This run uses the ASAP7 PDK with modified .lib files. The gates' delay, capacitance and power values were changed, so the results differ from those of the original ASAP7. The other PDK files (.lef, .gds, wire RC) are unchanged.

===== src/rtl/jtag_tap_sequencer.sv =====
// jtag_tap_sequencer: drives TMS/TDI/TRST to load one instruction and shift one test vector,
// tracking the target TAP state and capturing TDO during the DR shift.
module jtag_tap_sequencer #(
    parameter int RESET_TMS_CYCLES = 5,
    parameter int MAX_VECTOR_WIDTH = 32,
    parameter int MAX_INSTR_WIDTH  = 5
) (
    input  logic                        clk,
    input  logic                        reset,
    input  logic                        req_valid,
    output logic                        req_ready,
    input  logic [MAX_INSTR_WIDTH-1:0]  req_instr,
    input  logic [2:0]                  req_instr_width,
    input  logic [MAX_VECTOR_WIDTH-1:0] req_vector,
    input  logic [5:0]                  req_vector_width,
    input  logic                        req_trst_en,
    output logic                        jtag_tms,
    output logic                        jtag_tdi,
    output logic                        jtag_trst_n,
    input  logic                        jtag_tdo,
    output logic                        rsp_valid,
    output logic [MAX_VECTOR_WIDTH-1:0] rsp_data,
    output logic                        rsp_err,
    output logic [3:0]                  tap_state
);
    localparam logic [3:0] jtagResetState     = 4'd0;
    localparam logic [3:0] jtagIdleState      = 4'd1;
    localparam logic [3:0] jtagSelectDrState  = 4'd2;
    localparam logic [3:0] jtagSelectIrState  = 4'd3;
    localparam logic [3:0] jtagCaptureIrState = 4'd4;
    localparam logic [3:0] jtagShiftIrState   = 4'd5;
    localparam logic [3:0] jtagExit1IrState   = 4'd6;
    localparam logic [3:0] jtagPauseIrState   = 4'd7;
    localparam logic [3:0] jtagExit2IrState   = 4'd8;
    localparam logic [3:0] jtagUpdateIrState  = 4'd9;
    localparam logic [3:0] jtagCaptureDrState = 4'd10;
    localparam logic [3:0] jtagShiftDrState   = 4'd11;
    localparam logic [3:0] jtagExit1DrState   = 4'd12;
    localparam logic [3:0] jtagPauseDrState   = 4'd13;
    localparam logic [3:0] jtagExit2DrState   = 4'd14;
    localparam logic [3:0] jtagUpdateDrState  = 4'd15;

    localparam logic [2:0] phInit     = 3'd0;
    localparam logic [2:0] phIdle     = 3'd1;
    localparam logic [2:0] phErr      = 3'd2;
    localparam logic [2:0] phTrst     = 3'd3;
    localparam logic [2:0] phTrstIdle = 3'd4;
    localparam logic [2:0] phRun      = 3'd5;
    localparam logic [2:0] phResp     = 3'd6;

    localparam int CW = $clog2(MAX_VECTOR_WIDTH);
    localparam logic [5:0] rstLen = 6'(RESET_TMS_CYCLES);

    logic [2:0]                  phase;
    logic [5:0]                  cnt;
    logic [5:0]                  nLast;
    logic [5:0]                  mLast;
    logic [CW-1:0]               capIdx;
    logic                        irDone;
    logic [MAX_INSTR_WIDTH-1:0]  instrSh;
    logic [MAX_VECTOR_WIDTH-1:0] vecSh;
    logic [3:0]                  nextTap;
    logic                        tmsNext;
    logic                        accept;
    logic                        legal;

    assign accept = req_valid && req_ready;
    assign legal  = req_instr_width >= 3'd3 && req_instr_width <= 3'd5 &&
                    (req_vector_width inside {6'd8, 6'd16, 6'd24, 6'd32});

    // IEEE 1149.1 transition taken by the target on the coming edge
    always_comb begin
        case (tap_state)
            jtagResetState:     nextTap = jtag_tms ? jtagResetState    : jtagIdleState;
            jtagIdleState:      nextTap = jtag_tms ? jtagSelectDrState : jtagIdleState;
            jtagSelectDrState:  nextTap = jtag_tms ? jtagSelectIrState : jtagCaptureDrState;
            jtagSelectIrState:  nextTap = jtag_tms ? jtagResetState    : jtagCaptureIrState;
            jtagCaptureIrState: nextTap = jtag_tms ? jtagExit1IrState  : jtagShiftIrState;
            jtagShiftIrState:   nextTap = jtag_tms ? jtagExit1IrState  : jtagShiftIrState;
            jtagExit1IrState:   nextTap = jtag_tms ? jtagUpdateIrState : jtagPauseIrState;
            jtagPauseIrState:   nextTap = jtag_tms ? jtagExit2IrState  : jtagPauseIrState;
            jtagExit2IrState:   nextTap = jtag_tms ? jtagUpdateIrState : jtagShiftIrState;
            jtagUpdateIrState:  nextTap = jtag_tms ? jtagSelectDrState : jtagIdleState;
            jtagCaptureDrState: nextTap = jtag_tms ? jtagExit1DrState  : jtagShiftDrState;
            jtagShiftDrState:   nextTap = jtag_tms ? jtagExit1DrState  : jtagShiftDrState;
            jtagExit1DrState:   nextTap = jtag_tms ? jtagUpdateDrState : jtagPauseDrState;
            jtagPauseDrState:   nextTap = jtag_tms ? jtagExit2DrState  : jtagPauseDrState;
            jtagExit2DrState:   nextTap = jtag_tms ? jtagUpdateDrState : jtagShiftDrState;
            default:            nextTap = jtag_tms ? jtagSelectDrState : jtagIdleState;
        endcase
    end

    // TMS to present while the target sits in nextTap; cnt counts shift cycles already issued
    always_comb begin
        case (nextTap)
            jtagSelectDrState: tmsNext = !irDone;
            jtagShiftIrState:  tmsNext = cnt == nLast;
            jtagShiftDrState:  tmsNext = cnt == mLast;
            jtagExit1IrState, jtagUpdateIrState, jtagExit1DrState: tmsNext = 1'b1;
            default:           tmsNext = 1'b0;
        endcase
    end

    always_ff @(posedge clk or negedge reset) begin
        if (!reset) begin
            phase       <= phInit;
            cnt         <= '0;
            nLast       <= '0;
            mLast       <= '0;
            capIdx      <= '0;
            irDone      <= 1'b0;
            instrSh     <= '0;
            vecSh       <= '0;
            jtag_tms    <= 1'b1;
            jtag_tdi    <= 1'b0;
            jtag_trst_n <= 1'b1;
            req_ready   <= 1'b0;
            rsp_valid   <= 1'b0;
            rsp_data    <= '0;
            rsp_err     <= 1'b0;
            tap_state   <= jtagResetState;
        end else begin
            tap_state <= phase == phTrst ? jtagResetState : nextTap;
            case (phase)
                phInit: begin
                    jtag_tms <= cnt + 6'd1 < rstLen;
                    cnt      <= cnt == rstLen ? '0 : cnt + 6'd1;
                    if (cnt == rstLen) begin
                        phase     <= phIdle;
                        req_ready <= 1'b1;
                    end
                end
                phIdle: begin
                    jtag_tms <= 1'b0;
                    if (accept) begin
                        req_ready   <= 1'b0;
                        rsp_data    <= '0;
                        capIdx      <= '0;
                        irDone      <= 1'b0;
                        cnt         <= '0;
                        instrSh     <= req_instr;
                        vecSh       <= req_vector;
                        nLast       <= {3'b000, req_instr_width} - 6'd1;
                        mLast       <= req_vector_width - 6'd1;
                        jtag_tms    <= legal && !req_trst_en;
                        jtag_trst_n <= !(legal && req_trst_en);
                        phase       <= !legal ? phErr : req_trst_en ? phTrst : phRun;
                    end
                end
                phErr: begin
                    rsp_valid <= 1'b1;
                    rsp_err   <= 1'b1;
                    phase     <= phResp;
                end
                phTrst: begin
                    jtag_trst_n <= 1'b1;
                    jtag_tms    <= 1'b0;
                    phase       <= phTrstIdle;
                end
                phTrstIdle: begin
                    jtag_tms <= 1'b1;
                    phase    <= phRun;
                end
                phRun: begin
                    jtag_tms <= tmsNext;
                    cnt      <= (nextTap == jtagShiftIrState || nextTap == jtagShiftDrState) ? cnt + 6'd1 : '0;
                    jtag_tdi <= nextTap == jtagShiftIrState ? instrSh[0] : nextTap == jtagShiftDrState && vecSh[0];
                    if (nextTap == jtagShiftIrState)
                        instrSh <= instrSh >> 1;
                    if (nextTap == jtagShiftDrState)
                        vecSh <= vecSh >> 1;
                    if (nextTap == jtagUpdateIrState)
                        irDone <= 1'b1;
                    if (tap_state == jtagShiftDrState) begin
                        rsp_data[capIdx] <= jtag_tdo;
                        capIdx           <= capIdx + CW'(1);
                    end
                    if (nextTap == jtagIdleState) begin
                        rsp_valid <= 1'b1;
                        phase     <= phResp;
                    end
                end
                phResp: begin
                    rsp_valid <= 1'b0;
                    rsp_err   <= 1'b0;
                    req_ready <= 1'b1;
                    phase     <= phIdle;
                end
                default: phase <= phInit;
            endcase
        end
    end
endmodule


===== config.mk =====
export PLATFORM = asap7
export DESIGN_NAME = jtag_tap_sequencer
export DESIGN_NICKNAME = d
export VERILOG_FILES = /design/src/rtl/jtag_tap_sequencer.sv
export SDC_FILE = /design/constraint.sdc
export NUM_CORES = 1
export LEC_CHECK = 0
export ABC_AREA = 0
export BC_NLDM_LIB_FILES = /design/modified/asap7sc7p5t_AO_RVT_FF_nldm_211120.lib /design/modified/asap7sc7p5t_INVBUF_RVT_FF_nldm_220122.lib /design/modified/asap7sc7p5t_OA_RVT_FF_nldm_211120.lib /design/modified/asap7sc7p5t_SIMPLE_RVT_FF_nldm_211120.lib /design/modified/asap7sc7p5t_SEQ_RVT_FF_nldm_220123.lib
export BUFFER_PORTS_ARGS = -buffer_cell BUFx3_ASAP7_75t_R
export CORE_MARGIN = 1.5
export CORE_UTILIZATION = 53
export CORNER = BC
export DETAILED_ROUTE_END_ITERATION = 8
export GPL_TIMING_DRIVEN = 0
export PLACE_DENSITY = 0.78
export REMOVE_ABC_BUFFERS = 1
export SYNTH_ARGS = -nofsm -noshare
export SYNTH_HDL_FRONTEND = slang
export SYNTH_SLANG_ARGS = --single-unit

===== constraint.sdc =====
# times in ps, capacitances in fF
create_clock -name clk -period 223 [get_ports clk]
set_clock_uncertainty 20 [all_clocks]
set_input_delay 22.3 -clock clk [delete_from_list [all_inputs] [get_ports clk]]
set_output_delay 22.3 -clock clk [all_outputs]
set_load 0.5 [all_outputs]

===== asap7_excerpts/config.mk =====
# Excerpt of asap7/config.mk
# A value set with ?= is a default, which the design's own settings replace.
export DONT_USE_CELLS          = *x1p*_ASAP7* *xp*_ASAP7*
export DONT_USE_CELLS          += SDF* ICG*
export IO_PLACER_H             ?= M4
export IO_PLACER_V             ?= M5
export PLACE_DENSITY ?= 0.60
export MIN_ROUTING_LAYER       ?= M2
export MIN_CLK_ROUTING_LAYER   ?= M4
export MAX_ROUTING_LAYER       ?= M7

===== asap7_excerpts/tech.lef =====
# Excerpt of asap7/lef/asap7_tech_1x_201209.lef
LAYER M2
  TYPE ROUTING ;
  DIRECTION HORIZONTAL ;
  WIDTH 0.018 ;
  PITCH 0.045 0.036 ;
END M2
LAYER M3
  TYPE ROUTING ;
  DIRECTION VERTICAL ;
  PITCH 0.036 ;
  WIDTH 0.018 ;
END M3
LAYER M4
  TYPE ROUTING ;
  DIRECTION HORIZONTAL ;
  PITCH 0.048 ;
  WIDTH 0.024 ;
END M4
LAYER M5
  TYPE ROUTING ;
  DIRECTION VERTICAL ;
  PITCH 0.048 ;
  WIDTH 0.024 ;
END M5
LAYER M6
  TYPE ROUTING ;
  DIRECTION HORIZONTAL ;
  PITCH 0.064 ;
  WIDTH 0.032 ;
END M6
LAYER M7
  TYPE ROUTING ;
  DIRECTION VERTICAL ;
  PITCH 0.064 ;
  WIDTH 0.032 ;
  TYPE ROUTING ;
  DIRECTION VERTICAL ;
END M7
# Excerpt of asap7/lef/asap7sc7p5t_28_R_1x_220121a.lef
SITE asap7sc7p5t
  CLASS CORE ;
  SIZE 0.054 BY 0.270 ;
END asap7sc7p5t

===== asap7_excerpts/setRC.tcl =====
# Excerpt of asap7/setRC.tcl
# kohm/um and fF/um, for estimates until the routed wires are extracted.
set_layer_rc -layer M2 -resistance 4.62311E-02 -capacitance 1.84542E-01
set_layer_rc -layer M3 -resistance 3.63251E-02 -capacitance 1.53955E-01
set_layer_rc -layer M4 -resistance 2.03083E-02 -capacitance 1.89434E-01
set_layer_rc -layer M5 -resistance 1.93005E-02 -capacitance 1.71593E-01
set_layer_rc -layer M6 -resistance 1.18619E-02 -capacitance 1.76146E-01
set_layer_rc -layer M7 -resistance 1.25311E-02 -capacitance 1.47030E-01
set_wire_rc -signal -resistance 3.23151E-02 -capacitance 1.73323E-01
set_wire_rc -clock -resistance 5.13971E-02 -capacitance 1.44549E-01

===== asap7_excerpts/modified/cells.lib =====
/* modified .lib: these are not the original PDK's values */
/* Excerpt of the modified library that the flow read. It holds, for a selection of cell families,
   the type with the most instances after synthesis of run 1. Some cells of the worst setup path
   after layout of run 1 are included. Delay tables are given for some arcs of that path, cut to the
   rows and columns near its slews and loads. Of an arc's conditions, only those that set its delay
   on the path are kept. Further tables are examples, with their first few index points only. Units
   and nominal conditions, the same in each file, are given once. Everything else is left out. */
/* /design/modified/asap7sc7p5t_AO_RVT_FF_nldm_211120.lib (modified) */
library (asap7sc7p5t_AO_RVT_FF_nldm_211120) {
  delay_model : table_lookup;
  capacitive_load_unit (1,ff);
  leakage_power_unit : "1pW";
  time_unit : "1ps";
  voltage_unit : "1V";
  nom_voltage : 0.77;
  lu_table_template (delay_template_7x7_x1) {
    variable_1 : input_net_transition;
    variable_2 : total_output_net_capacitance;
  }
  power_lut_template (power_template_7x7_x1) {
    variable_1 : input_transition_time;
    variable_2 : total_output_net_capacitance;
  }
  cell (AO21x1_ASAP7_75t_R) {
    area : 0.08748;
    leakage_power () {
      value : 117.282;
    }
    pin (Y) {
      direction : output;
      function : "(A1 * A2) + (B)";
      internal_power () {
        related_pin : "B";
        when : "(!A1 * !A2)";
        rise_power (power_template_7x7_x1) {
          index_1 ("5, 10, 20");
          index_2 ("0.72, 1.44, 2.88");
          values ( \
            "0.139511, 0.146074, 0.151766", \
            "0.132812, 0.138212, 0.144104", \
            "0.12889, 0.133785, 0.140007" \
          );
        }
      }
    }
    pin (A1) {
      direction : input;
      capacitance : 0.613808;
      rise_capacitance : 0.613808;
      fall_capacitance : 0.605481;
    }
    pin (A2) {
      direction : input;
      capacitance : 0.627831;
      rise_capacitance : 0.627831;
      fall_capacitance : 0.627661;
    }
    pin (B) {
      direction : input;
      capacitance : 0.628118;
      rise_capacitance : 0.62055;
      fall_capacitance : 0.628118;
    }
  }
  cell (AOI22x1_ASAP7_75t_R) {
    area : 0.1458;
    pin (Y) {
      direction : output;
      function : "(!A1 * !B1) + (!A1 * !B2) + (!A2 * !B1) + (!A2 * !B2)";
      timing () {
        related_pin : "B1";
        timing_sense : negative_unate;
        timing_type : combinational;
        when : "(!A1 * A2 * B2)";
        cell_rise (delay_template_7x7_x1) {
          index_1 ("5, 10, 20");
          index_2 ("0.72, 1.44");
          values ( \
            "7.19359, 8.62539", \
            "8.14452, 9.58026", \
            "9.76614, 11.3533" \
          );
        }
      }
    }
    pin (A1) {
      direction : input;
      capacitance : 1.18692;
      rise_capacitance : 1.18692;
      fall_capacitance : 1.1701;
    }
    pin (A2) {
      direction : input;
      capacitance : 1.32161;
      rise_capacitance : 1.32161;
      fall_capacitance : 1.32118;
    }
    pin (B1) {
      direction : input;
      capacitance : 1.09216;
      rise_capacitance : 1.09144;
      fall_capacitance : 1.09216;
    }
    pin (B2) {
      direction : input;
      capacitance : 1.23607;
      rise_capacitance : 1.22161;
      fall_capacitance : 1.23607;
    }
  }
}
/* /design/modified/asap7sc7p5t_INVBUF_RVT_FF_nldm_220122.lib (modified) */
library (asap7sc7p5t_INVBUF_RVT_FF_nldm_211120) {
  lu_table_template (delay_template_7x7_x1) {
    variable_1 : input_net_transition;
    variable_2 : total_output_net_capacitance;
  }
  cell (BUFx2_ASAP7_75t_R) {
    area : 0.0729;
    leakage_power () {
      value : 88.7182;
    }
    pin (Y) {
      direction : output;
      function : "A";
    }
    pin (A) {
      direction : input;
      capacitance : 0.542419;
      rise_capacitance : 0.542419;
      fall_capacitance : 0.542104;
    }
  }
  cell (BUFx3_ASAP7_75t_R) {
    area : 0.08748;
    pin (Y) {
      direction : output;
      function : "A";
      timing () {
        related_pin : "A";
        timing_sense : positive_unate;
        timing_type : combinational;
        cell_fall (delay_template_7x7_x1) {
          index_1 ("5, 10, 20");
          index_2 ("5.76, 11.52");
          values ( \
            "17.1622, 22.1518", \
            "18.8348, 23.8264", \
            "22.0438, 27.0487" \
          );
        }
      }
    }
    pin (A) {
      direction : input;
      capacitance : 0.651902;
      rise_capacitance : 0.651764;
      fall_capacitance : 0.651902;
    }
  }
  cell (INVx1_ASAP7_75t_R) {
    area : 0.04374;
    leakage_power () {
      value : 32.29;
    }
    pin (Y) {
      direction : output;
      function : "!A";
      timing () {
        related_pin : "A";
        timing_sense : negative_unate;
        timing_type : combinational;
        cell_rise (delay_template_7x7_x1) {
          index_1 ("5, 10");
          index_2 ("0.72, 1.44");
          values ( \
            "3.86104, 5.32916", \
            "4.9598, 6.57931" \
          );
        }
      }
    }
    pin (A) {
      direction : input;
      capacitance : 0.546973;
      rise_capacitance : 0.546942;
      fall_capacitance : 0.546973;
    }
  }
}
/* /design/modified/asap7sc7p5t_OA_RVT_FF_nldm_211120.lib (modified) */
library (asap7sc7p5t_OA_RVT_FF_nldm_211120) {
  lu_table_template (delay_template_7x7_x1) {
    variable_1 : input_net_transition;
    variable_2 : total_output_net_capacitance;
  }
  power_lut_template (power_template_7x7_x1) {
    variable_1 : input_transition_time;
    variable_2 : total_output_net_capacitance;
  }
  cell (OA211x2_ASAP7_75t_R) {
    area : 0.11664;
    leakage_power () {
      value : 125.252;
    }
    pin (Y) {
      direction : output;
      function : "(A1 * B * C) + (A2 * B * C)";
      timing () {
        related_pin : "A2";
        timing_sense : positive_unate;
        timing_type : combinational;
        cell_rise (delay_template_7x7_x1) {
          index_1 ("5, 10, 20");
          index_2 ("1.44, 2.88, 5.76");
          values ( \
            "17.7764, 20.5072, 24.9888", \
            "18.9061, 21.5953, 26.0875", \
            "21.5686, 24.2395, 28.7002" \
          );
        }
      }
      internal_power () {
        related_pin : "C";
        when : "(!A1 * A2 * B)";
        rise_power (power_template_7x7_x1) {
          index_1 ("5, 10, 20");
          index_2 ("1.44, 2.88");
          values ( \
            "0.425693, 0.436821", \
            "0.421745, 0.432497", \
            "0.416845, 0.425929" \
          );
        }
      }
    }
    pin (A1) {
      direction : input;
      capacitance : 0.492461;
      rise_capacitance : 0.488341;
      fall_capacitance : 0.492461;
    }
    pin (A2) {
      direction : input;
      capacitance : 0.519081;
      rise_capacitance : 0.518761;
      fall_capacitance : 0.519081;
    }
    pin (B) {
      direction : input;
      capacitance : 0.397685;
      rise_capacitance : 0.397685;
      fall_capacitance : 0.391565;
    }
    pin (C) {
      direction : input;
      capacitance : 0.407008;
      rise_capacitance : 0.407008;
      fall_capacitance : 0.399619;
    }
  }
}
/* /design/modified/asap7sc7p5t_SIMPLE_RVT_FF_nldm_211120.lib (modified) */
library (asap7sc7p5t_SIMPLE_RVT_FF_nldm_250407) {
  lu_table_template (delay_template_7x7) {
    variable_1 : input_net_transition;
    variable_2 : total_output_net_capacitance;
  }
  cell (AND2x2_ASAP7_75t_R) {
    area : 0.08748;
    cell_leakage_power : 86.82;
    leakage_power () {
      value : 86.82;
    }
    pin (Y) {
      direction : output;
      function : "(A * B)";
    }
    pin (A) {
      direction : input;
      capacitance : 0.542906;
      rise_capacitance : 0.542906;
      fall_capacitance : 0.532067;
    }
    pin (B) {
      direction : input;
      capacitance : 0.553931;
      rise_capacitance : 0.553093;
      fall_capacitance : 0.553931;
    }
  }
  cell (AND5x2_ASAP7_75t_R) {
    area : 0.2916;
    pin (Y) {
      direction : output;
      function : "(A * B * C * D * E)";
      timing () {
        related_pin : "C";
        timing_sense : positive_unate;
        timing_type : combinational;
        cell_rise (delay_template_7x7) {
          index_1 ("5, 10, 20, 40");
          index_2 ("5.76, 11.52, 23.04");
          values ( \
            "39.9975, 50.5518, 69.3143", \
            "41.1425, 51.6618, 70.4251", \
            "43.0989, 53.6236, 72.3911", \
            "46.3813, 57.0145, 75.8225" \
          );
        }
      }
    }
    pin (A) {
      direction : input;
      capacitance : 1.04316;
      rise_capacitance : 1.03995;
      fall_capacitance : 1.04316;
    }
    pin (B) {
      direction : input;
      capacitance : 0.997056;
      rise_capacitance : 0.997056;
      fall_capacitance : 0.967286;
    }
    pin (C) {
      direction : input;
      capacitance : 1.02757;
      rise_capacitance : 1.02757;
      fall_capacitance : 0.997546;
    }
    pin (D) {
      direction : input;
      capacitance : 0.995606;
      rise_capacitance : 0.995606;
      fall_capacitance : 0.96216;
    }
    pin (E) {
      direction : input;
      capacitance : 0.984355;
      rise_capacitance : 0.984355;
      fall_capacitance : 0.950872;
    }
  }
  cell (MAJx2_ASAP7_75t_R) {
    area : 0.13122;
    cell_leakage_power : 194.603;
    leakage_power () {
      value : 194.603;
    }
    pin (Y) {
      direction : output;
      function : "(A * B) + (A * C) + (B * C)";
      timing () {
        related_pin : "A";
        timing_sense : positive_unate;
        timing_type : combinational;
        cell_rise (delay_template_7x7) {
          index_1 ("5, 10, 20");
          index_2 ("1.44, 2.88");
          values ( \
            "15.7411, 18.1764", \
            "17.1091, 19.5407", \
            "19.8154, 22.2397" \
          );
        }
      }
    }
    pin (A) {
      direction : input;
      capacitance : 0.587479;
      rise_capacitance : 0.587479;
      fall_capacitance : 0.587207;
    }
    pin (B) {
      direction : input;
      capacitance : 1.11312;
      rise_capacitance : 1.10329;
      fall_capacitance : 1.11312;
    }
    pin (C) {
      direction : input;
      capacitance : 0.958583;
      rise_capacitance : 0.956314;
      fall_capacitance : 0.958583;
    }
  }
  cell (NAND2x1_ASAP7_75t_R) {
    area : 0.08748;
    cell_leakage_power : 77.4042;
    leakage_power () {
      value : 77.4042;
    }
    pin (Y) {
      direction : output;
      function : "(!A) + (!B)";
    }
    pin (A) {
      direction : input;
      capacitance : 0.992662;
      rise_capacitance : 0.992662;
      fall_capacitance : 0.961685;
    }
    pin (B) {
      direction : input;
      capacitance : 0.994106;
      rise_capacitance : 0.992625;
      fall_capacitance : 0.994106;
    }
  }
  cell (NAND3x2_ASAP7_75t_R) {
    area : 0.2916;
    pin (Y) {
      direction : output;
      function : "(!A) + (!B) + (!C)";
      timing () {
        related_pin : "C";
        timing_sense : negative_unate;
        timing_type : combinational;
        cell_rise (delay_template_7x7) {
          index_1 ("10, 20");
          index_2 ("2.88, 5.76, 11.52");
          values ( \
            "12.9928, 16.5765, 23.5408", \
            "15.995, 19.6003, 26.5776" \
          );
        }
      }
    }
    pin (A) {
      direction : input;
      capacitance : 2.65981;
      rise_capacitance : 2.65048;
      fall_capacitance : 2.65981;
    }
    pin (B) {
      direction : input;
      capacitance : 2.59526;
      rise_capacitance : 2.59526;
      fall_capacitance : 2.51268;
    }
    pin (C) {
      direction : input;
      capacitance : 2.40792;
      rise_capacitance : 2.40792;
      fall_capacitance : 2.31843;
    }
  }
  cell (NOR2x1_ASAP7_75t_R) {
    area : 0.08748;
    cell_leakage_power : 54.5888;
    leakage_power () {
      value : 54.5888;
    }
    pin (Y) {
      direction : output;
      function : "(!A * !B)";
      timing () {
        related_pin : "A";
        timing_sense : negative_unate;
        timing_type : combinational;
        cell_rise (delay_template_7x7) {
          index_1 ("5, 10, 20");
          index_2 ("0.72, 1.44, 2.88");
          values ( \
            "6.45256, 8.24906, 11.7628", \
            "7.61158, 9.46542, 12.9967", \
            "9.10477, 11.3151, 15.2389" \
          );
        }
      }
    }
    pin (A) {
      direction : input;
      capacitance : 1.11123;
      rise_capacitance : 1.07381;
      fall_capacitance : 1.11123;
    }
    pin (B) {
      direction : input;
      capacitance : 1.12627;
      rise_capacitance : 1.12627;
      fall_capacitance : 1.12427;
    }
  }
  cell (OR2x2_ASAP7_75t_R) {
    area : 0.08748;
    pin (Y) {
      direction : output;
      function : "(A) + (B)";
      timing () {
        related_pin : "B";
        timing_sense : positive_unate;
        timing_type : combinational;
        cell_fall (delay_template_7x7) {
          index_1 ("10, 20, 40");
          index_2 ("2.88, 5.76, 11.52, 23.04");
          values ( \
            "15.5288, 18.6855, 24.2434, 34.7484", \
            "17.8508, 21.0147, 26.5838, 37.0842", \
            "21.4696, 24.6916, 30.3394, 40.8584" \
          );
        }
      }
    }
    pin (A) {
      direction : input;
      capacitance : 0.574119;
      rise_capacitance : 0.561511;
      fall_capacitance : 0.574119;
    }
    pin (B) {
      direction : input;
      capacitance : 0.572042;
      rise_capacitance : 0.572042;
      fall_capacitance : 0.571471;
    }
  }
  cell (OR3x1_ASAP7_75t_R) {
    area : 0.08748;
    cell_leakage_power : 58.9734;
    leakage_power () {
      value : 58.9734;
    }
    pin (Y) {
      direction : output;
      function : "(A) + (B) + (C)";
    }
    pin (A) {
      direction : input;
      capacitance : 0.653695;
      rise_capacitance : 0.653695;
      fall_capacitance : 0.652467;
    }
    pin (B) {
      direction : input;
      capacitance : 0.613187;
      rise_capacitance : 0.60146;
      fall_capacitance : 0.613187;
    }
    pin (C) {
      direction : input;
      capacitance : 0.646268;
      rise_capacitance : 0.633163;
      fall_capacitance : 0.646268;
    }
  }
  cell (TIEHIx1_ASAP7_75t_R) {
    area : 0.04374;
    cell_leakage_power : 0.916737;
    leakage_power () {
      value : 0.916737;
    }
    pin (H) {
      direction : output;
      function : "1";
    }
  }
  cell (XNOR2x2_ASAP7_75t_R) {
    area : 0.16038;
    cell_leakage_power : 138.929;
    leakage_power () {
      value : 138.929;
    }
    pin (Y) {
      direction : output;
      function : "(A * B) + (!A * !B)";
      timing () {
        related_pin : "A";
        timing_sense : non_unate;
        timing_type : combinational;
        cell_rise (delay_template_7x7) {
          index_1 ("5, 10, 20");
          index_2 ("1.44, 2.88");
          values ( \
            "14.7221, 16.3319", \
            "15.5424, 17.1561", \
            "16.9782, 18.5898" \
          );
        }
      }
    }
    pin (A) {
      direction : input;
      capacitance : 1.11471;
      rise_capacitance : 1.1081;
      fall_capacitance : 1.11471;
    }
    pin (B) {
      direction : input;
      capacitance : 1.04477;
      rise_capacitance : 1.04477;
      fall_capacitance : 0.945764;
    }
  }
}
/* /design/modified/asap7sc7p5t_SEQ_RVT_FF_nldm_220123.lib (modified) */
library (asap7sc7p5t_SEQ_RVT_FF_nldm_220123) {
  lu_table_template (delay_template_7x7) {
    variable_1 : input_net_transition;
    variable_2 : total_output_net_capacitance;
  }
  power_lut_template (passive_power_template_7x1) {
    variable_1 : input_transition_time;
  }
  cell (DFFASRHQNx1_ASAP7_75t_R) {
    area : 0.37908;
    leakage_power () {
      value : 183.044;
    }
    pin (QN) {
      direction : output;
      function : "IQN";
      timing () {
        related_pin : "CLK";
        timing_sense : non_unate;
        timing_type : rising_edge;
        cell_fall (delay_template_7x7) {
          index_1 ("20, 40");
          index_2 ("0.72, 1.44");
          values ( \
            "43.7168, 47.9081", \
            "48.1574, 52.3451" \
          );
        }
      }
    }
    pin (CLK) {
      direction : input;
      capacitance : 0.583656;
      rise_capacitance : 0.583656;
      fall_capacitance : 0.583431;
      internal_power () {
        when : "(!D * !RESETN * !SETN * !QN)";
        rise_power (passive_power_template_7x1) {
          index_1 ("5, 10");
          values ( \
            "0.478335, 0.471414" \
          );
        }
      }
    }
    pin (D) {
      direction : input;
      capacitance : 0.723178;
      rise_capacitance : 0.723178;
      fall_capacitance : 0.719793;
    }
    pin (RESETN) {
      direction : input;
      capacitance : 0.931374;
      rise_capacitance : 0.931374;
      fall_capacitance : 0.928351;
    }
    pin (SETN) {
      direction : input;
      capacitance : 1.35077;
      rise_capacitance : 1.34805;
      fall_capacitance : 1.35077;
    }
    ff (IQN,IQNN) {
      clear : "!SETN";
      clocked_on : "CLK";
      next_state : "!D";
      preset : "!RESETN";
    }
  }
}

The following results are with the modified .lib, not the original.
== After elaboration in Yosys (flattened, before gate mapping) ==
Index checks and enable logic that the tools add are counted.
W data, S select, Z words.

* Muxes and demuxes: 53
* Add/subtract/negate cells: 4
* Equal/unequal tests: 39
* Reduce and logical (&&, ||, !) cells: 34
* Order comparisons: 5

{| class="wikitable"
|+ Operator list
! kind !! number
|-
| $mux W32 || 4
|-
| $pmux W32 S2 || 2
|-
| $pmux W4 S11 || 1
|-
| $eq A4 B4 Y1 const B || 9
|-
| $bwmux W32 || 1
|-
| $eq A4 B3 Y1 const B || 6
|-
| $mux W3 || 8
|-
| $pmux W3 S7 || 1
|-
| $mux W4 || 5
|-
| $mux W5 || 4
|-
| $pmux W5 S2 || 2
|-
| $mux W6 || 3
|-
| $pmux W6 S3 || 1
|-
| $reduce_and A3 Y1 || 6
|-
| $ne A2 B2 Y1 const B || 7
|-
| $eq A4 B2 Y1 const B || 3
|-
| $eq A6 B5 Y1 const B || 2
|-
| $eq A6 B6 Y1 || 2
|-
| $eq A3 B3 Y1 const B || 3
|-
| $mux W1 || 9
|-
| $reduce_bool A3 Y1 || 3
|-
| $mux W2 || 4
|-
| $reduce_and A2 Y1 || 4
|-
| $logic_and A1 B1 Y1 || 7
|-
| 29 further kinds || 38
|}

* Bits in registers: 106
* Output and inout port bits: 42
* Logic and storage cells: 151
* Input bits: 51

== Logic depth before layout (Yosys ltp) ==
Gate-level depths: netlist of run 1.

* Depth after elaboration: 7
* Gate-level depth with buffers: 8
* Gate-level depth less buffers: 6

== Least setup slack after synthesis of run 1 ==
OpenSTA, ideal clock, no wires.

* Kind: register to register
* Start: reg tap_state[1]
* End: reg jtag_tms
* Path slack: 2.2 ps
* Required time: 187.2 ps
* Arrival: 185.1 ps
* Cell stages (with the launch flop): 7
* Library setup time: 15.8 ps
* Buffers on the path: 0
* Path through: DFFASRHQNx1 > NOR2x2 > NAND3x1 > OA211x2 > OA22x2 > AND5x1 > OA211x2

* Cells in the longest elaborated chain, start to end: 7
* Elaborated cells between the ends (all ways): 25

{| class="wikitable"
|+ RTL lines
! item !! RTL line !! RTL
|-
| from (decl) || 24 || <nowiki>output logic [3:0] tap_state</nowiki>
|-
| from (signal assigned) || 121 || <nowiki>tap_state <= jtagResetState;</nowiki>
|-
| from (signal assigned) || 123 || <nowiki>tap_state <= phase == phTrst ? jtagResetState : nextTap;</nowiki>
|-
| $eq A4 B3 Y1 / $eq A4 B4 Y1 (equally long branches) || 73 || <nowiki>case (tap_state)</nowiki>
|-
| $reduce_or A2 Y1 (no source line) || n/a ||
|-
| $pmux W4 S11 * || 73 ||
|-
| $eq A4 B4 Y1 / $eq A4 B3 Y1 (equally long branches) || 95 || <nowiki>case (nextTap)</nowiki>
|-
| $reduce_or A3 Y1 || 95 ||
|-
| $pmux W1 S4 * || 95 ||
|-
| $pmux W1 S5 * || 124 || <nowiki>case (phase)</nowiki>
|-
| to (signal assigned) || 126 || <nowiki>jtag_tms <= cnt + 6'd1 < rstLen;</nowiki>
|-
| to (signal assigned) || 145 || <nowiki>jtag_tms <= legal && !req_trst_en;</nowiki>
|-
| to (signal assigned) || 165 || <nowiki>jtag_tms <= tmsNext;</nowiki>
|-
| to (decl) || 17 || <nowiki>output logic jtag_tms,</nowiki>
|}

Mark *: on every way between the ends. The rest lies on a longest branch, timed or not.
A chain may end at the register's enable or synchronous reset.

== Final worst setup path of run 1 ==
* Start: reg tap_state[2]
* End: reg jtag_tms

The elaborated chain is that of the path after synthesis.

== Cells and area after synthesis of run 1, for the excerpt's cell types ==
{| class="wikitable"
|+ Cells by type
! cell type !! number !! area (µm²)
|-
| DFFASRHQNx1 || 104 || 39.424
|-
| AO21x1 || 103 || 9.010
|-
| INVx1 || 70 || 3.062
|-
| NAND2x1 || 55 || 4.811
|-
| OA211x2 || 47 || 5.482
|-
| AND2x2 || 30 || 2.624
|-
| BUFx2 || 27 || 1.968
|-
| OR3x1 || 21 || 1.837
|-
| NOR2x1 || 12 || 1.050
|-
| XNOR2x2 || 9 || 1.443
|-
| BUFx3 || 3 || 0.262
|-
| MAJx2 || 2 || 0.262
|-
| OR2x2 || 2 || 0.175
|-
| AOI22x1 || 1 || 0.146
|-
| TIEHIx1 || 1 || 0.044
|-
| other types (26) || 171 || 19.712
|-
| all cells || 658 || 91.315
|}

== Slew, load and delay along the final worst setup path of run 1 ==
With extracted wires. A load is pins plus wire; the timer also models wire resistance, so a delay can differ from the table's value at that load.

* Kind: register to register
* Launch clock arrival: 52.7 ps

{| class="wikitable"
|+ Arc by arc
! cell type !! timing arc !! edges !! input wire delay (ps) !! slew at the input (ps) !! output load (fF) !! cell delay (ps)
|-
| DFFASRHQNx1 || CLK to QN || rise to fall || 0.0 || 26.9 || 0.69 || 45.1
|-
| BUFx3 || A to Y || fall to fall || 0.0 || 14.9 || 6.49 || 20.5
|-
| OR2x2 || B to Y || fall to fall || 1.1 || 15.9 || 6.57 || 20.3
|-
| NAND3x2 || C to Y || fall to rise || 1.1 || 17.3 || 5.41 || 18.2
|-
| BUFx3 || A to Y || rise to rise || 0.7 || 24.2 || 1.51 || 17.3
|-
| NAND2x1 || A to Y || rise to fall || 0.3 || 7.3 || 1.64 || 7.0
|-
| AOI22x1 || B1 to Y || fall to rise || 0.3 || 9.3 || 1.39 || 9.3
|-
| AND5x2 || C to Y || rise to rise || 0.2 || 15.0 || 1.36 || 34.0
|-
| OA211x2 || A2 to Y || rise to rise || 0.2 || 13.7 || 0.79 || 18.7
|}

* Arrival: 247.1 ps
* Required time: 246.1 ps
* Path slack: -1.0 ps

The following results are with the modified .lib, not the original.
==> results.tsv, run 1 <==
metric	value	unit
cts.sinks	104	
grt_pass1_vias	7423	
tightest_slew	106	ps
place_ws	-94.5	ps
setup_viol	4	
avgSynthCellArea	0.139	um2
min_to	req_ready$_DFFE_PN0P_	
min_period_over_period	100	%
powerDensity	34000	nW/um2
grt_usage	10.3	%
max_stage_delay	45	ps
post-route-min-period	224	ps
drt_pre_antenna_iters	4	
highest_layer	M5	
clockBufferDepth	2	
seq_area	39.4	um2
ir_drop	8260	uV
die_width	16.1	um
finalWorstSetupSlack	-0.978	ps
path_buf_inv	2	
required	246	ps
synth_simple_gate_area_share	15.9	%
cp-end-kind	register	
failed_checks	setup timing	
die_y	16.1	um
core-area	169	um2
cts_tree	built	
crit_slowest_cell	DFFASRHQNx1	
path_common_cell	BUFx3	
die-area	260	um2
hold_violations	0	
crit_path_start_kind	register	
ant_nets	0	
synth_compound_area_share	31.2	%
crit_type	reg2reg	
reg2regPathDepth	8	
cts.clk_slew.worst_paths	28	ps
ys_ff_latch	104	
wl_m2	737	um
yosys_warnings	1	
m4_length	233	um
rsz0062_at_grt	yes	
synth_fa_ha_area_share	0.287	%
routed-via-count	7937	
hold_class	in2reg	
numCtsBuffers	9	
maxCapViolCount	0	
worstSkewPairLatency	54	ps
rrSetupSlack	-1	ps
power_leakage	74.5	nW
routedWlPerCell	2.01	um
synthXorXnorAreaFrac	1.58	%
nFillCells	784	
synth.distinct_cells	41	
dp_hpwl	1330	um
placed_cell_area	104	um2
grt_start_max_net_pins	53	
hold_start	req_valid	
reg2reg_to	jtag_tms$_DFFE_PN1P_	
final_layout_size_suffix_gt1_share	43.0	%
io_pins	93	
area_delta_synth_final	35.0	%
synth_comb_area_leader	compound AO/OA/AOI/OAI gates	
viasPerCell	7.04	
grt_pass1_wl	3580	um
drc	0	
max_freq	4460	MHz
cts.htree.levels	3	
netlist_instances	658	
route.m3.wl	1220	um
grt-ovfl-total	0	
diodes	0	
slew_viol_final	0	
cts_root_buf	BUFx4	
status	finished with violations	
fin_nets	1078	
multi_input_area	46.2	um2
cp_cell_sequence	BUFx3 > OR2x2 > NAND3x2 > BUFx3 > NAND2x1 > AOI22x1 > AND5x2 > OA211x2	
portBuffers	92	
min_path_cells	6	
cp_max_fo	7	
synth_seq_area_share	43.2	%
start_util	53.9	%
drt_iter0_drc	173	
routed_wl	2270	um
final_area	123	um2
crit_family	simple AND/OR/NAND/NOR gates	
rows	48	
reg2reg_from	tap_state[2]$_DFF_PN0_	
synth_area	91.3	um2
arrival	247	ps
slew_headroom	67.0	%
gp_congestion	0.552	
## cells in the mapped netlist, drive strengths merged
| library cell | instances | area, um2 |
|---|---|---|
| AO21 | 104 | 9.11 |
| DFFASRHQN | 104 | 39.4 |
| INV | 74 | 3.38 |
| NAND2 | 55 | 4.81 |
| AOI21 | 51 | 5.95 |
| OA211 | 47 | 5.48 |
| BUF | 40 | 3.75 |
| AND2 | 32 | 2.92 |
| OAI21 | 29 | 3.38 |
| OR3 | 22 | 1.97 |
| AND3 | 21 | 1.84 |
| OA21 | 16 | 1.63 |
| NOR2 | 13 | 1.20 |
| XNOR2 | 9 | 1.44 |
| AND4 | 8 | 0.831 |
| AO32 | 8 | 0.933 |
| AO22 | 6 | 0.787 |
| AO221 | 4 | 0.583 |
| OR2 | 3 | 0.350 |
| MAJ | 2 | 0.262 |
| OR4 | 2 | 0.204 |
| AND5 | 1 | 0.117 |
| AO222 | 1 | 0.175 |
| AOI211 | 1 | 0.175 |
| AOI22 | 1 | 0.146 |
| NAND3 | 1 | 0.160 |
| OA22 | 1 | 0.146 |
| OR5 | 1 | 0.117 |
| TIEHI | 1 | 0.0437 |
## sequential cells by signal, summed over array words and instances (netlist names), 3 cells and up
name and flops:
phase 3, instrSh 5, nLast 4, rsp_data 32, tap_state 4, capIdx 5, cnt 6, mLast 6
vecSh 32
## routing by layer
metal	vias to the layer above	track usage (%)
M1	2926	-
M2	4328	22.1
M3	611	22.7
M4	72	2.54
M5	0	2.64
M6	0	0
M7	-	0
## how the worst max path moves through the flow
stage                                 from  slack [ps]                    end  cells after the start
floorplan             phase[0]$_DFFE_PN0P_        -200  vecSh[31]$_DFFE_PN0P_                      4
global placement      phase[1]$_DFFE_PN0P_        -252  vecSh[31]$_DFFE_PN0P_                      3
detailed placement    phase[0]$_DFFE_PN0P_         -94  vecSh[31]$_DFFE_PN0P_                      5
finish              tap_state[2]$_DFF_PN0_          -1   jtag_tms$_DFFE_PN1P_                      8
global route        tap_state[2]$_DFF_PN0_          -4   jtag_tms$_DFFE_PN1P_                      8
CTS                   phase[0]$_DFFE_PN0P_          -2   jtag_tms$_DFFE_PN1P_                      7
## power breakdown
group | leakage [nW] | switching (mW) | total, mW | internal, mW
registers | 11.4 | 0.231 | 1.79 | 1.56
logic | 61.7 | 0.778 | 1.95 | 1.17
clock network | 1.41 | 0.283 | 0.450 | 0.167
## cell families (layout without fill, tap and decap cells)
kind of cell / Yosys count / in the layout
AOI/OAI and AO/OA: 269 / 271
xor gates and xnor gates: 9 / 9
adders and majority gates: 2 / 2
buffers and inverters: 114 / 380
DFF: 104 / 104
other: 1 / 104
and+or+nand+nor: 159 / 162
## area by class of cell
class / instances / share of cell area, %
clock inverter: 5 / 0.958
timing repair buffer: 290 / 19.9
clock buffer: 11 / 0.946
tie: 104 / 3.69
inverter: 74 / 2.78
tap: 96 / 2.27
sequential: 104 / 32.0
multi-input combinational: 444 / 37.5
## through the flow
stage	utilization (%)	std cells	hold slack, ps	TNS [ps]	power (mW)
floorplan	-	721	-25.3	-10697	3.11
global placement	60.8	909	13.9	-14081	3.49
detailed placement	61.6	913	5.55	-4736	3.52
CTS	72.0	1120	1.39	-2.87	4.14
global route	72.8	1128	0.851	-40.9	4.30
finish	72.8	1128	2.04	-1.76	4.19
## tightest hold or removal path: cells and delay by family
kind | cells | cell delay [ps]
AO/OA/AOI/OAI | 2 | 15
buffers and inverters | 3 | 35
AND/OR/NAND/NOR | 1 | 19
## repair_timing
item | in CTS | in global routing
gates cloned | 4 | 4
hold buffers | 156 | 0
gates resized for setup | 20 | 8
endpoints found under the hold margin | 188 | 0
pin swaps | 12 | 9
setup buffers | 32 | 4
setup endpoints to repair | 98 | 71
## cells in the final DEF, fill, tap and decap left out, drive strengths merged
cell / count
OA22: 1
AND3: 21
OA21: 17
OR5: 1
NAND3: 1
CKINVDC: 3
AO221: 4
OR2: 5
NAND2: 56
AOI21: 51
OA211: 47
BUF: 301
AND4: 8
OR4: 2
AO32: 8
AOI22: 1
AO222: 1
AO22: 6
AO21: 105
TIEHI: 104
NOR2: 13
MAJ: 2
OAI21: 29
OR3: 22
INV: 76
XNOR2: 9
AOI211: 1
AND2: 32
DFFASRHQN: 104
AND5: 1
Note: power is estimated with default switching activity, not from simulation.
==> run 2: changes to the inputs <==
==> constraint.sdc (replaced) <==
# times in ps, capacitances in fF
create_clock -name clk -period 223 [get_ports clk]
set_clock_uncertainty 20 [all_clocks]
set_input_delay 44.6 -clock clk [delete_from_list [all_inputs] [get_ports clk]]
set_output_delay 44.6 -clock clk [all_outputs]
set_load 0.5 [all_outputs]
The following results are with the modified .lib, not the original.
==> run 2 against run 1 <==
Net effect:
- the flow still finishes with violations (setup timing)
- sequential share of layout area rose by 1.7 points
- combinational power barely moved
- worst hold slack got worse by 0.42 ps
- worst setup slack got worse by 6.7 ps
- flip-flop and latch count did not move
==> results.tsv, run 2 (synthesized netlist as in run 1, its figures left out) <==
metric	value	unit
finalSetupTns	-79.3	ps
crit_slowest_cell	DFFASRHQNx1	
placed_cell_area	104	um2
status	finished with violations	
rows	48	
crit_type	reg2reg	
worstSkewPairLatency	54	ps
drc	0	
rrSetupSlack	-8	ps
start_util	53.9	%
io_pins	93	
setup_viol	25	
max_stage_delay	64	ps
drt_pre_antenna_iters	4	
hold_violations	0	
reg2reg_from	tap_state[3]$_DFF_PN0_	
max_freq	4330	MHz
fin_util	69.2	%
post-route-min-period	231	ps
hold_slack	1.62	ps
core-area	169	um2
portBuffers	92	
grt_start_max_net_pins	53	
seq_area	39.4	um2
path_buf_inv	0	
cp_max_fo	7	
setup.worst_path.start	tap_state[3]$_DFF_PN0_	
required	243	ps
final_cell_mix	125 x BUFx3, 104 x DFFASRHQNx1, 104 x TIEHIx1	
final_common_cell	BUFx3	
grt_pass1_vias	6801	
multi_input_area	46.3	um2
ant_nets	0	
finalWorstSetupSlack	-7.71	ps
place_ws	-94.5	ps
reg2regPathDepth	6	
hold_class	in2async	
slew_headroom	71.2	%
final_area	117	um2
routedWlPerCell	2.03	um
crit_family	simple AND/OR/NAND/NOR gates	
ir_drop	8350	uV
viasPerCell	7.12	
routed-via-count	7369	
failed_checks	setup timing	
diodes	0	
routed_wl	2100	um
dp_hpwl	1330	um
dp_cells	913	
reg2reg_to	jtag_tms$_DFFE_PN1P_	
power.total	4.18	mW
nFillCells	826	
slew_viol_final	0	
cts.clk_slew.worst_paths	28	ps
arrival	250	ps
maxCapViolCount	0	
cts.sinks	104	
grt_pass1_wl	3300	um
top_regs	rsp_data x32, vecSh x32	
area_delta_synth_final	28.3	%
fin_nets	985	
drt_iter0_drc	217	
grt-ovfl-total	0	
clockBufferDepth	2	
cts.htree.levels	3	
power_leakage	71.5	nW
path_common_cell	OA211x2	
cp_cell_sequence	NOR2x2 > NAND3x2 > OA211x2 > OA22x2 > AND5x2 > OA211x2	
min_period_over_period	103	%
die_y	16.1	um
grt_usage	9.46	%
gp_congestion	0.552	
die-area	260	um2
powerDensity	35700	nW/um2
final_layout_size_suffix_gt1_share	37.5	%
crit_path_start_kind	register	
rsz0062_at_grt	yes	
tightest_slew	92.3	ps
numCtsBuffers	9	
cts_tree	built	
die_width	16.1	um
cts_root_buf	BUFx4	
stdcell_count	1035	
cp-end-kind	register	
==> run 2: final cells by class <==
class | instances | share of cell area (%)
multi-input combinational | 444 | 39.5
sequential | 104 | 33.7
timing repair buffer | 197 | 15.6
tie | 104 | 3.88
inverter | 74 | 2.96
tap | 96 | 2.39
clock inverter | 5 | 1.01
clock buffer | 11 | 0.996
==> run 2: report_power, final <==
part | switching, mW | leakage (nW) | internal, mW | total [mW]
combinational | 0.775 | 58.6 | 1.17 | 1.95
sequential | 0.231 | 11.4 | 1.56 | 1.79
clock | 0.282 | 1.41 | 0.167 | 0.449
total | 1.29 | 71.5 | 2.89 | 4.18
==> run 2: metal layers <==
layer  GRT usage (%)  routed length (um)  vias up
M3              20.0                1100      545
M6                 0                   0        0
M5              2.47                  66        0
M4              2.29                 220       69
M2              21.2                 708     4014
M1                 -                   -     2741
M7                 0                   0        -
==> run 2: worst max-delay path by stage <==
| stage | to | slack (ps) | cells after the start |
|---|---|---|---|
| floorplan | vecSh[31]$_DFFE_PN0P_ | -200 | 4 |
| global placement | vecSh[31]$_DFFE_PN0P_ | -252 | 3 |
| detailed placement | vecSh[31]$_DFFE_PN0P_ | -94 | 5 |
| CTS | jtag_tms$_DFFE_PN1P_ | -8 | 6 |
| global route | vecSh[0]$_DFFE_PN0P_ | -10 | 8 |
| finish | jtag_tms$_DFFE_PN1P_ | -8 | 6 |
==> run 2: worst min-delay path: stages <==
cell	delay, ps
BUFx2	10
BUFx2	12
BUFx3	16
BUFx16f	18
==> run 2: timing repair <==
| item | 4_1_cts | 5_1_grt |
|---|---|---|
| pin swaps | 8 | 28 |
| setup endpoints to repair | 99 | 71 |
| setup buffers | 28 | 17 |
| endpoints found under the hold margin | 91 | 3 |
| cloned | 5 | 3 |
| gates resized for setup | 27 | 14 |
| hold buffers | 51 | 3 |
==> run 3: changes to the inputs <==
Settings changed: CORE_MARGIN 1.5 to default, CORE_UTILIZATION 53 to 45, PLACE_DENSITY 0.78 to 0.69.
The following results are with the modified .lib, not the original.
==> run 3 against run 2 <==
Net effect:
- the flow still finishes with violations (setup timing)
- worst setup slack improved by 1.3 ps
- cell area is 0.27% higher
- first-iteration DRC count decreased by 13%
- sequential share of layout area is 0.092 points lower
- worst hold slack gained 0.53 ps
- fmax increased by 0.55%
- final cell count increased by 0.68%
- combinational power hardly changed
- clock power barely moved
- critical path type unchanged
==> results.tsv, run 3 (synthesized netlist as in run 1, its figures left out) <==
metric	value	unit
status	finished with violations	
failed_checks	setup timing	
die_width	16.2	um
grt_usage	9.29	%
clock_power_share	10.7	%
final_area	117	um2
cts_root_buf	BUFx4	
placed_cell_area	104	um2
route.m3.wl	1080	um
post-route-min-period	229	ps
slew_headroom	73.3	%
clockBufferDepth	2	
required	241	ps
power_frac_seq	42.5	%
p_sw_share	30.4	%
powerDensity	35800	nW/um2
p_int	2.92	mW
final_common_cell	BUFx3	
slew_viol_final	0	
routed-via-count	7333	
wl_m2	744	um
hold_start	req_vector_width[0]	
cp_max_fo	7	
cts.htree.levels	3	
netSwitchingPower	1.28	mW
routedWlPerCell	2.00	um
viasPerCell	7.04	
combPwrFrac	46.8	%
fin_util	58.9	%
grt_pass1_wl	3230	um
grt-ovfl-total	0	
finalWorstSetupSlack	-6.45	ps
power_leakage	72.2	nW
grt_pass1_vias	6740	
cp-end-kind	register	
maxCapViolCount	0	
die-area	264	um2
start_util	45.8	%
cts_tree	built	
drt_iter0_drc	188	
final_cell_mix	127 x BUFx3, 104 x DFFASRHQNx1, 104 x TIEHIx1	
place_ws	-88.0	ps
dp_hpwl	1340	um
rrSetupSlack	-6	ps
gp_congestion	0.558	
min_period_over_period	103	%
drt_pre_antenna_iters	4	
ant_nets	0	
hold_violations	0	
rsz0062_at_grt	yes	
core-area	199	um2
final_layout_size_suffix_gt1_share	37.5	%
power.total	4.20	mW
cts.clk_slew.worst_paths	26	ps
worstSkewPairLatency	54	ps
reg2reg_from	phase[2]$_DFFE_PN0P_	
cts.sinks	104	
setup.worst_path.start	phase[2]$_DFFE_PN0P_	
m4_length	197	um
min_path_cells	4	
top_regs	rsp_data x32, vecSh x32	
crit_type	reg2reg	
grt_start_max_net_pins	52	
numCtsBuffers	9	
max_freq	4360	MHz
diodes	0	
rows	52	
fin_nets	984	
crit_path_start_kind	register	
area_delta_synth_final	28.6	%
io_pins	93	
arrival	248	ps
routed_wl	2090	um
portBuffers	92	
drc	0	
reg2regPathDepth	7	
ir_drop	7960	uV
finalSetupTns	-98.9	ps
hold_class	in2reg	
tightest_slew	85.5	ps
setup_viol	44	
die_y	16.2	um
[run 3: final timing paths]
check | to
setup / recovery | instrSh[1]$_DFFE_PN0P_
hold / removal | mLast[0]$_DFFE_PN0P_
setup reg to reg | instrSh[1]$_DFFE_PN0P_
hold reg to reg | vecSh[26]$_DFFE_PN0P_
max in group asynchronous | jtag_trst_n$_DFFE_PN1P_
min in group asynchronous | mLast[1]$_DFFE_PN0P_
[run 3: layer usage]
metal | global-route usage, % | vias up | share of wire [%]
M5 | 2.84 | 0 | 3.3
M3 | 19.3 | 462 | 52
M7 | 0 | - | 0
M6 | 0 | 0 | 0
M4 | 1.90 | 65 | 9.4
M1 | - | 2739 | -
M2 | 21.2 | 4067 | 36
[run 3: final cells by class]
class | count | area [um2]
clock buffer | 11 | 1.21
tap | 104 | 3.03
fill | 1024 | 82.0
clock inverter | 5 | 0.962
inverter | 74 | 3.46
tie | 104 | 4.55
timing repair buffer | 196 | 18.5
multi-input combinational | 444 | 46.3
sequential | 104 | 39.4
[run 3: stage by stage]
stage,std cells,hold WS (ps)
floorplan,721,-3.00
global placement,917,18.1
detailed placement,921,18.3
CTS,1026,0.154
global route,1042,0.106
finish,1042,2.16
[run 3: worst max-delay path, stage by stage (launching register included)]
cell and delay (ps):
DFFASRHQNx1 60, BUFx6f 21, AND2x4 15, AND4x2 24
BUFx6f 21, AO21x2 17, OA211x2 27, AOI21x1 7
[run 3: what timing repair did]
action | 4_1_cts | 5_1_grt
setup endpoints to repair | 99 | 74
endpoints found under the hold margin | 66 | 1
pin swaps | 23 | 23
gates resized for setup | 23 | 16
gates cloned | 3 | 5
hold buffers | 51 | 1
setup buffers | 35 | 10
[run 3: power by group through the flow]
stage / Sequential, mW / Clock [mW] / Combinational, mW
final: 1.78 / 0.451 / 1.96
after global placement: 1.90 / 0 / 1.59
after global routing: 1.80 / 0.475 / 2.04
after detailed placement: 1.91 / 0 / 1.61
after floorplan: 1.86 / 0 / 1.26
after CTS: 1.78 / 0.453 / 1.89
